### config.mk
export PLATFORM = asap7
export DESIGN_NAME = score_button_ctrl
export DESIGN_NICKNAME = d
export VERILOG_FILES = /design/src/rtl/score_button_ctrl.sv
export SDC_FILE = /design/constraint.sdc
export NUM_CORES = 1
export LEC_CHECK = 0
export BUFFER_PORTS_ARGS = -buffer_cell BUFx2_ASAP7_75t_R
export CAP_MARGIN = 0
export CORE_MARGIN = 2
export CORE_UTILIZATION = 28
export CORNER = WC
export CTS_BUF_LIST = BUFx16f_ASAP7_75t_R
export DETAILED_ROUTE_END_ITERATION = 12
export GPL_ROUTABILITY_DRIVEN = 0
export GPL_TIMING_DRIVEN = 0
export PLACE_DENSITY = 0.55
export SYNTH_ARGS = -nofsm -noshare
export SYNTH_HDL_FRONTEND = slang
export SYNTH_SLANG_ARGS = --single-unit
### constraint.sdc
# times in ps, capacitances in fF
create_clock -name clk -period 425 [get_ports clk]
set_input_delay 85 -clock clk [delete_from_list [all_inputs] [get_ports clk]]
set_output_delay 85 -clock clk [all_outputs]
set_load 5 [all_outputs]
### src/rtl/score_button_ctrl.sv
// Button front-end for the BCD scoreboard: sync, debounce, inc/dec pulses, clear.
// Define SCORE_BTN_REPEAT_EN to enable hold-to-repeat on inc/dec.
module score_button_ctrl #(
    parameter int DEB_CYCLES    = 4,
    parameter int CLR_HOLD      = 8,
    parameter int CLR_PULSE     = 6,
    parameter int REPEAT_DELAY  = 16,
    parameter int REPEAT_PERIOD = 4
) (
    input  logic clk,
    input  logic rst,
    input  logic btn_inc,
    input  logic btn_dec,
    output logic inc_out,
    output logic dec_out,
    output logic clr_out
);
    localparam int DW = $clog2(DEB_CYCLES + 1);
    localparam int HW = $clog2(CLR_HOLD + 1);
    localparam int PW = $clog2(CLR_PULSE + 1);

    if (CLR_PULSE < 5 || REPEAT_PERIOD < 2 || REPEAT_DELAY < REPEAT_PERIOD) begin : g_bad_cfg
        $error("score_button_ctrl: invalid parameter set");
    end

    typedef enum logic [2:0] {
        IDLE, INC_HOLD, DEC_HOLD, BOTH_HOLD, CLEAR, WAIT_REL
    } state_e;

    logic [1:0]    inc_sync_q, dec_sync_q;
    logic          deb_inc_q, deb_dec_q;
    logic          deb_inc_d, deb_dec_d;
    logic [DW-1:0] inc_cnt_q, dec_cnt_q;
    logic [DW-1:0] inc_cnt_d, dec_cnt_d;
    state_e        state_q;
    logic [HW-1:0] hold_q;
    logic [PW-1:0] clr_cnt_q;
`ifdef SCORE_BTN_REPEAT_EN
    localparam int RW = $clog2(REPEAT_DELAY + 1);
    logic [RW-1:0] rep_q;
`endif

    // Level flips only after DEB_CYCLES consecutive disagreeing samples.
    always_comb begin
        deb_inc_d = deb_inc_q;
        inc_cnt_d = '0;
        if (inc_sync_q[1] != deb_inc_q) begin
            if (inc_cnt_q == DW'(DEB_CYCLES - 1)) deb_inc_d = inc_sync_q[1];
            else inc_cnt_d = inc_cnt_q + DW'(1);
        end
    end

    always_comb begin
        deb_dec_d = deb_dec_q;
        dec_cnt_d = '0;
        if (dec_sync_q[1] != deb_dec_q) begin
            if (dec_cnt_q == DW'(DEB_CYCLES - 1)) deb_dec_d = dec_sync_q[1];
            else dec_cnt_d = dec_cnt_q + DW'(1);
        end
    end

    always_ff @(posedge clk) begin
        if (!rst) begin
            inc_sync_q <= '0;
            dec_sync_q <= '0;
            deb_inc_q  <= 1'b0;
            deb_dec_q  <= 1'b0;
            inc_cnt_q  <= '0;
            dec_cnt_q  <= '0;
        end else begin
            inc_sync_q <= {inc_sync_q[0], btn_inc};
            dec_sync_q <= {dec_sync_q[0], btn_dec};
            deb_inc_q  <= deb_inc_d;
            deb_dec_q  <= deb_dec_d;
            inc_cnt_q  <= inc_cnt_d;
            dec_cnt_q  <= dec_cnt_d;
        end
    end

    always_ff @(posedge clk) begin
        if (!rst) begin
            state_q   <= IDLE;
            hold_q    <= '0;
            clr_cnt_q <= '0;
            inc_out   <= 1'b0;
            dec_out   <= 1'b0;
            clr_out   <= 1'b0;
`ifdef SCORE_BTN_REPEAT_EN
            rep_q     <= '0;
`endif
        end else begin
            inc_out <= 1'b0;
            dec_out <= 1'b0;
            clr_out <= 1'b0;
            unique case (state_q)
                IDLE: begin
                    if (deb_inc_q && deb_dec_q) begin
                        state_q <= BOTH_HOLD;
                        hold_q  <= '0;
                    end else if (deb_inc_q) begin
                        state_q <= INC_HOLD;
                        inc_out <= 1'b1;
                    end else if (deb_dec_q) begin
                        state_q <= DEC_HOLD;
                        dec_out <= 1'b1;
                    end
                end
                INC_HOLD, DEC_HOLD: begin
                    if (state_q == INC_HOLD ? !deb_inc_q : !deb_dec_q) begin
                        state_q <= IDLE;
`ifdef SCORE_BTN_REPEAT_EN
                        rep_q   <= '0;
`endif
                    end else if (state_q == INC_HOLD ? deb_dec_q : deb_inc_q) begin
                        state_q <= BOTH_HOLD;
                        hold_q  <= '0;
`ifdef SCORE_BTN_REPEAT_EN
                        rep_q   <= '0;
`endif
                    end
`ifdef SCORE_BTN_REPEAT_EN
                    else if (rep_q == RW'(REPEAT_DELAY - 1)) begin
                        // Rewind so the next pulse lands REPEAT_PERIOD later.
                        rep_q   <= RW'(REPEAT_DELAY - REPEAT_PERIOD);
                        inc_out <= (state_q == INC_HOLD);
                        dec_out <= (state_q == DEC_HOLD);
                    end else begin
                        rep_q <= rep_q + RW'(1);
                    end
`endif
                end
                BOTH_HOLD: begin
                    if (deb_inc_q && deb_dec_q) begin
                        if (hold_q == HW'(CLR_HOLD - 1)) begin
                            state_q   <= CLEAR;
                            hold_q    <= '0;
                            clr_cnt_q <= '0;
                            clr_out   <= 1'b1;
                        end else begin
                            hold_q <= hold_q + HW'(1);
                        end
                    end else begin
                        state_q <= WAIT_REL;
                        hold_q  <= '0;
                    end
                end
                CLEAR: begin
                    if (clr_cnt_q == PW'(CLR_PULSE - 1)) begin
                        state_q   <= WAIT_REL;
                        clr_cnt_q <= '0;
                    end else begin
                        clr_cnt_q <= clr_cnt_q + PW'(1);
                        clr_out   <= 1'b1;
                    end
                end
                WAIT_REL: begin
                    if (!deb_inc_q && !deb_dec_q) state_q <= IDLE;
                end
                default: state_q <= IDLE;
            endcase
        end
    end

endmodule

Word-level counts from Yosys, hierarchy flattened
Index checks and enable logic that the tools add are counted.
{"block": "classes", "add_sub_neg": 4, "n_eq_ne": 21, "n_reduce_logical": 17, "mux": 28, "bitwise_logic": 4}
{"op": "two-way mux 3 bit", "count": 12}
{"op": "two-way mux 4 bit", "count": 5}
{"op": "one-hot mux 3 bit (5 select lines)", "count": 1}
{"op": "inequality test 2 bit (second input constant)", "count": 7}
{"op": "equality test 3 x 2 -> 1 bit (second input constant)", "count": 4}
{"op": "one-hot mux 4 bit (3 select lines)", "count": 1}
{"op": "adder 3 x 1 -> 3 bit (second input constant)", "count": 3}
{"op": "equality test 3 bit (second input constant)", "count": 3}
{"op": "OR reduction 3 bit", "count": 3}
{"op": "two-way mux 1 bit", "count": 7}
{"op": "inequality test 3 bit (second input constant)", "count": 2}
{"op": "one-hot mux 3 bit (2 select lines)", "count": 1}
{"op": "AND reduction 5 bit", "count": 1}
{"op": "adder 4 x 1 -> 4 bit (second input constant)", "count": 1}
{"op": "equality test 4 x 3 -> 1 bit (second input constant)", "count": 1}
{"op": "inequality test 4 bit (second input constant)", "count": 1}
{"op": "NOT 1 bit", "count": 4}
{"op": "AND reduction 2 bit", "count": 2}
{"op": "AND reduction 4 bit", "count": 1}
{"op": "OR reduction 4 bit", "count": 1}
{"op": "equality test 3 x 1 -> 1 bit (second input constant)", "count": 1}
{"op": "zero test 3 bit", "count": 1}
{"op": "AND reduction 3 bit", "count": 1}
{"op": "nonzero test 3 bit", "count": 1}
{"op": "other kinds (6)", "count": 9}
{"block": "totals", "reg_bits": 25, "inputBits": 4, "wordCells": 86, "output_inout_bits": 3}

Longest topological paths before layout
Gate-level depths: netlist of run 1.
{"block": "depth", "depth_word": 5, "ltp_mapped": 7}

Worst setup path before layout of run 1
No wires, ideal clock.
{"block": "synth_timing", "path_kind": "register -> register", "startpoint": "reg state_q[0]", "endpoint": "reg clr_cnt_q[2]", "arrival_time_ps": 391.9, "t_required_ps": 416.8, "n_path_buf": 2, "stages_incl_launch_ff": 7, "synth_period_minus_slack_ps": 400.1, "setup_slack_ps": 24.9, "path_cell_list": "DFFHQNx1 BUFx6f OR5x1 OA33x2 AO21x1 AO32x1 BUFx3"}
{"block": "synth_via", "elab_chain_cells": 3, "elab_cells_between_ends": 7, "classes_between": "eq/ne (4); mux (1); reduce/logical (2)"}
{"element": "start: declaration", "line": "35", "source": "state_e state_q;"}
{"element": "start signal: assignment", "line": "82", "source": "state_q <= IDLE;"}
{"element": "start signal: assignment", "line": "98", "source": "state_q <= BOTH_HOLD;"}
{"element": "start signal: assignment", "line": "101", "source": "state_q <= INC_HOLD;"}
{"element": "equality test 3 x 2 -> 1 bit or equality test 3 bit (tied branches)", "line": "95", "source": "unique case (state_q)"}
{"element": "inequality test 2 bit (no line) or nonzero test 2 bit (tied branches)"}
{"element": "AND reduction 3 bit (no line)"}
{"element": "end signal: assignment", "line": "152", "source": "clr_cnt_q <= clr_cnt_q + PW'(1);"}
{"element": "end: declaration", "line": "37", "source": "logic [PW-1:0] clr_cnt_q;"}
Several ways; a longest one is shown, not always the timed one.
A chain may end at the register's enable or synchronous reset.

Final worst setup path of run 1
Ends and elaborated chain as after synthesis.

==> results.cfg, run 1 <==
[outcome]
status = complete, no violations

[synthesis]
yosysTopAreaCellShare_pct = 40.10
yosys.area.top_type = DFFHQNx1
yosys_register_bits = 25
postSynthAreaPerCell_sq_um = 0.1228
synth_fa_ha_area_share_pct = 0
ys_types = 27
synthesis.nets = 152
synth_xor_area_share_pct = 4.411
synth_comb_area_leader = simple AND/OR/NAND/NOR gates
synth-compound-area-share_pct = 17.88
postSynthCellCount = 148
synthTopCellsByArea = DFFHQNx1, AND2x2, AO21x1
yosys_warnings = 1
synthSimpleGateAreaFrac_pct = 25.42
syn_area_sq_um = 18.18
yosysSeqAreaShare_pct = 40.10

[timing]
final-setup-viol-count = 0
setup_tns_ps = 0
drv_slew = 0
hold_viol_final = 0
max_freq_mhz = 2428
worst_pin_slew_ps = 77.01
period_share_pct = 96.90
period_needed_ps = 411.8
rsz0062_at_grt = false
whs_ps = 63.68
relSlewSlack_pct = 75.93
fin_skew_ps = 1.976

[worst_setup_path]
slowest_stage = DFFHQNx1
rr_startpoint = state_q[0]$_SDFFE_PN0P_
critPathKind = reg2reg
cp-start-kind = register
cp_data_arrival_time_ps = 458
max_stage_delay_ps = 98
worst_ep_required_time_ps = 472
cp_cell_sequence = BUFx6f -> OR5x1 -> OA33x2 -> AO21x1 -> AO32x1 -> BUFx3
cp-end-kind = register
crit_start = state_q[0]$_SDFFE_PN0P_
path_max_fanout = 10
path_buf_inv = 2
cpLargestDelayFamily = compound AO/OA/AOI/OAI gates

[clock_tree]
ctsHoldBuffers = 0
htree_levels = 1
cts-buffers-inserted = 3
clkSlewWorstSetupHoldPaths_ps = 17
clock_latency_ps = 51
cts_max_path_buffers = 2
cts_tree = built
cts.sinks = 25
cts-root-buf = BUFx16f

[cells_and_area]
syn_to_final_growth_pct = 19.57
final_common_cell = DFFHQNx1
layout.cells.non_filler = 218
fin_util_pct = 34.74
drive_gt1_share_pct = 37.50
layout_common_cells = DFFHQNx1, INVx1, BUFx2, AND2x2, AO21x1
diodes = 0
nFillCells = 282
layout.nets = 165

[placement]
placedCellCount = 212
portBuffers = 6
dp_hpwl_um = 214.9

[routing]
ant_nets = 0
dr.pass1.iters = 2
wl_um = 277
vias = 1185
drt_iter0_drc = 32
drc = 0
wl_per_cell_um = 1.271
via_per_inst = 5.436

[floorplanning]
initial_core_util_pct = 29.05
fp.dieW_um = 12.06
num_rows = 29
die_area_sq_um = 145.4
coreArea_sq_um = 62.58
die_h_um = 12.06
io_pins = 7

[min_path]
hp-start = btn_dec
hold_class = in2reg

[global_routing]
grt-ovfl-total = 0
grt_max_degree = 16
grt_usage_pct = 2.391
grt_pass1_wl_um = 476
grt_pass1_vias = 1137

[pwr]
pwr_density_cell_nw_per_um2 = 6112
ir_drop_uv = 1820
leakage_nw = 305.7

[run]
drv_cap = 0
-- timing repair --
| item | CTS | global route |
|---|---|---|
| gates resized for setup | 0 | 0 |
| endpoints found under the setup margin | 1 | 1 |
| setup buffers | 1 | 1 |
| endpoints found under the hold margin | 0 | 0 |
-- state kept, by name, indices dropped and copies added, names as in the netlist --
name / flops
dec_out: 1
inc_sync_q: 2
inc_cnt_q: 3
hold_q: 4
deb_dec_q: 1
dec_sync_q: 2
clr_cnt_q: 3
dec_cnt_q: 3
deb_inc_q: 1
state_q: 3
clr_out: 1
inc_out: 1
-- final cells by class --
type | instances | area [sq um] | area share, %
Multi-Input combinational cell | 86 | 8.675 | 39.91
Clock buffer | 4 | 1.283 | 5.902
Inverter | 24 | 1.050 | 4.829
Sequential cell | 25 | 7.290 | 33.53
Timing Repair Buffer | 8 | 0.5832 | 2.683
Buffer | 13 | 1.166 | 5.366
Tap cell | 58 | 1.691 | 7.780
-- report_power, final --
| part | leakage (nW) | switching, mW | internal [mW] |
|---|---|---|---|
| combinational | 213 | 0.00217 | 0.00240 |
| clock | 28.3 | 0.0209 | 0.0507 |
| sequential | 63.9 | 0.000392 | 0.0559 |
| total | 306 | 0.0235 | 0.109 |
-- routing by layer --
layer	global-route usage (%)	wire, um	vias up
M1	-	-	515
M2	5.045	120	623
M5	0.8867	9	0
M3	4.683	131	40
M6	0	0	0
M4	0.9984	16	7
M7	0	0	-
-- cells by family after synthesis --
logic type | after synthesis
AO/OA/AOI/OAI | 30
buffers and inverters | 37
flip-flops | 25
XOR/XNOR | 5
AND/OR/NAND/NOR | 51
-- path summary, 6_finish.rpt --
kind / end / slack (ps) / cells after the start
setup / recovery: clr_cnt_q[2]$_SDFFE_PN0P_ / 13 / 6
setup reg to reg: clr_cnt_q[2]$_SDFFE_PN0P_ / 13 / 6
hold reg to reg: dec_cnt_q[2]$_SDFF_PP0_ / 89 / 2
hold / removal: dec_sync_q[0]$_SDFF_PN0_ / 64 / 2
-- cells in the mapped netlist, drive strengths merged --
master and number:
BUF 13, NAND2 4, XOR2 4, OR4 1, AO22 2, AND4 7
AO21 13, AND3 10, NOR2 5, XNOR2 1, AO32 3, AO33 1
OR5 1, AND2 13, OAI21 1, DFFHQN 25, OA33 1, OA211 7
AOI211 1, OR2 6, INV 24, OR3 4, OA21 1
-- metrics by stage --
stage	total power, mW	instance area, sq um	setup WS, ps
after floorplan	0.06165	18.18	24.88
after global placement	0.06264	20.31	5.223
after detailed placement	0.06269	20.31	3.400
after CTS	0.1337	21.67	10.27
after global routing	0.1357	21.74	3.220
final	0.1329	21.74	13.20
No activity file was read; power rests on OpenSTA's default activity.
==> run 2, diff against run 1 <==
Settings changed: CORE_UTILIZATION 28 to 59, PLACE_DENSITY 0.55 to 0.89.
==> run 2 against run 1 <==
Effect of this change:
- via count rose by 5.3%
- die area decreased by 37%
- clock power fell by 0.6%
- largest cell class unchanged
- worst hold slack gained 1.0 ps
==> results.cfg, run 2 (synthesis results as in run 1) <==
[worst_setup_path]
max_stage_delay_ps = 103
worst_ep_required_time_ps = 473
cp_data_arrival_time_ps = 467
critPathKind = reg2reg
slowest_stage = DFFHQNx1
cp-start-kind = register
cp-end-kind = register
path_max_fanout = 10
cp_cell_sequence = BUFx6f -> OR5x1 -> OA33x2 -> AO21x1 -> AO32x1 -> BUFx3
path_buf_inv = 2
cpLargestDelayFamily = compound AO/OA/AOI/OAI gates

[cells_and_area]
seq_area_sq_um = 7.290
multi_input_area_sq_um = 8.675
nFillCells = 142
fin_util_pct = 75.35
layout.nets = 164
syn_to_final_growth_pct = 15.96
drive_gt1_share_pct = 37.11
layout.cells.non_filler = 197
top_register = hold_q
final_common_cell = DFFHQNx1
diodes = 0
layout_common_cells = DFFHQNx1, INVx1, BUFx2, AND2x2, AO21x1
largest_reg_flops = 4

[clock_tree]
cts.sinks = 25
cts-root-buf = BUFx16f
cts_max_path_buffers = 2
ctsHoldBuffers = 0
clock_latency_ps = 51
clkSlewWorstSetupHoldPaths_ps = 17
cts-buffers-inserted = 3
cts_tree = built
htree_levels = 1

[outcome]
status = complete, no violations

[global_routing]
grt_usage_pct = 4.177
grt_pass1_wl_um = 497
grt_pass1_vias = 1192
grt-ovfl-total = 0
grt_max_degree = 16

[floorplanning]
io_pins = 7
num_rows = 19
coreArea_sq_um = 27.98
fp.dieW_um = 9.551
die_h_um = 9.551
die_area_sq_um = 91.22
initial_core_util_pct = 64.98

[timing]
drv_slew = 0
fin_skew_ps = 1.927
hold_viol_final = 0
max_freq_mhz = 2386
final-setup-viol-count = 0
fin_ws_ps = 5.900
worst_pin_slew_ps = 78.75
period_share_pct = 98.61
period_needed_ps = 419.1
relSlewSlack_pct = 75.39

[placement]
pre_cts_ws_ps = 11.69
dp_hpwl_um = 216
placedCellCount = 192
portBuffers = 6

[routing]
drt_iter0_drc = 30
vias = 1248
m2Wirelength_um = 108
ant_nets = 0
wl_m4_um = 20
wl_per_cell_um = 1.482
wl_um = 292
drc = 0
via_per_inst = 6.335
dr.pass1.iters = 4
route.m3.wl_um = 157

[pwr]
ir_drop_uv = 4821
fin_total_pwr_uw = 132.6
pwr_density_cell_nw_per_um2 = 6289
leakage_nw = 304.1

[min_path]
hold_class = in2reg

[run]
drv_cap = 0
-- run 2: layout make-up --
cell class / count / area share (%)
timing repair buffer: 7 / 2.420
tap: 38 / 5.256
inverter: 24 / 4.979
buffer: 13 / 5.532
multi-input combinational: 86 / 41.15
sequential: 25 / 34.58
clock buffer: 4 / 6.086
-- run 2: metal layers --
metal	GRT usage, %	part of all wire [%]	vias up
M7	0	0	-
M6	0	0	0
M5	1.146	1.7	0
M4	1.223	6.8	11
M3	9.311	54	60
M2	8.340	37	664
M1	-	-	513
-- run 2: path summary, 6_finish.rpt --
kind         cells past startpoint  slack, ps                    start                         to
max reg2reg                      6          6  state_q[0]$_SDFFE_PN0P_  clr_cnt_q[2]$_SDFFE_PN0P_
min                              2         65                  btn_inc   inc_sync_q[0]$_SDFF_PN0_
max                              6          6  state_q[0]$_SDFFE_PN0P_  clr_cnt_q[2]$_SDFFE_PN0P_
min reg2reg                      2         90  dec_cnt_q[2]$_SDFF_PP0_    dec_cnt_q[2]$_SDFF_PP0_
-- run 2: worst reg2reg max path, stage delays in order, from the launching register on --
cell and delay, ps:
DFFHQNx1 103, BUFx6f 49, OR5x1 85, OA33x2 65
AO21x1 38, AO32x1 49, BUFx3 28
-- run 2: through the flow --
| stage | area [sq um] | setup TNS (ps) | hold WS [ps] |
|---|---|---|---|
| detailed placement | 19.73 | 0 | 88.51 |
| finish | 21.08 | 0 | 64.71 |
| floorplan | 18.18 | 0 | 85.88 |
| global route | 21.08 | -0.02726 | 64.76 |
| global placement | 19.73 | 0 | 88.03 |
| CTS | 21.01 | 0 | 64.27 |
-- run 2: repair_timing --
| item | CTS | global route |
|---|---|---|
| setup buffers | 0 | 1 |
| resized for setup | 0 | 0 |
| endpoints found under the setup margin | 0 | 1 |
-- run 2: power breakdown --
| group | leakage (nW) | total, mW | internal, mW | switching [mW] |
|---|---|---|---|---|
| logic | 212 | 0.00486 | 0.00240 | 0.00225 |
| clock network | 28.3 | 0.0713 | 0.0507 | 0.0205 |
| registers | 63.9 | 0.0564 | 0.0560 | 0.000416 |
| total | 304 | 0.133 | 0.109 | 0.0232 |
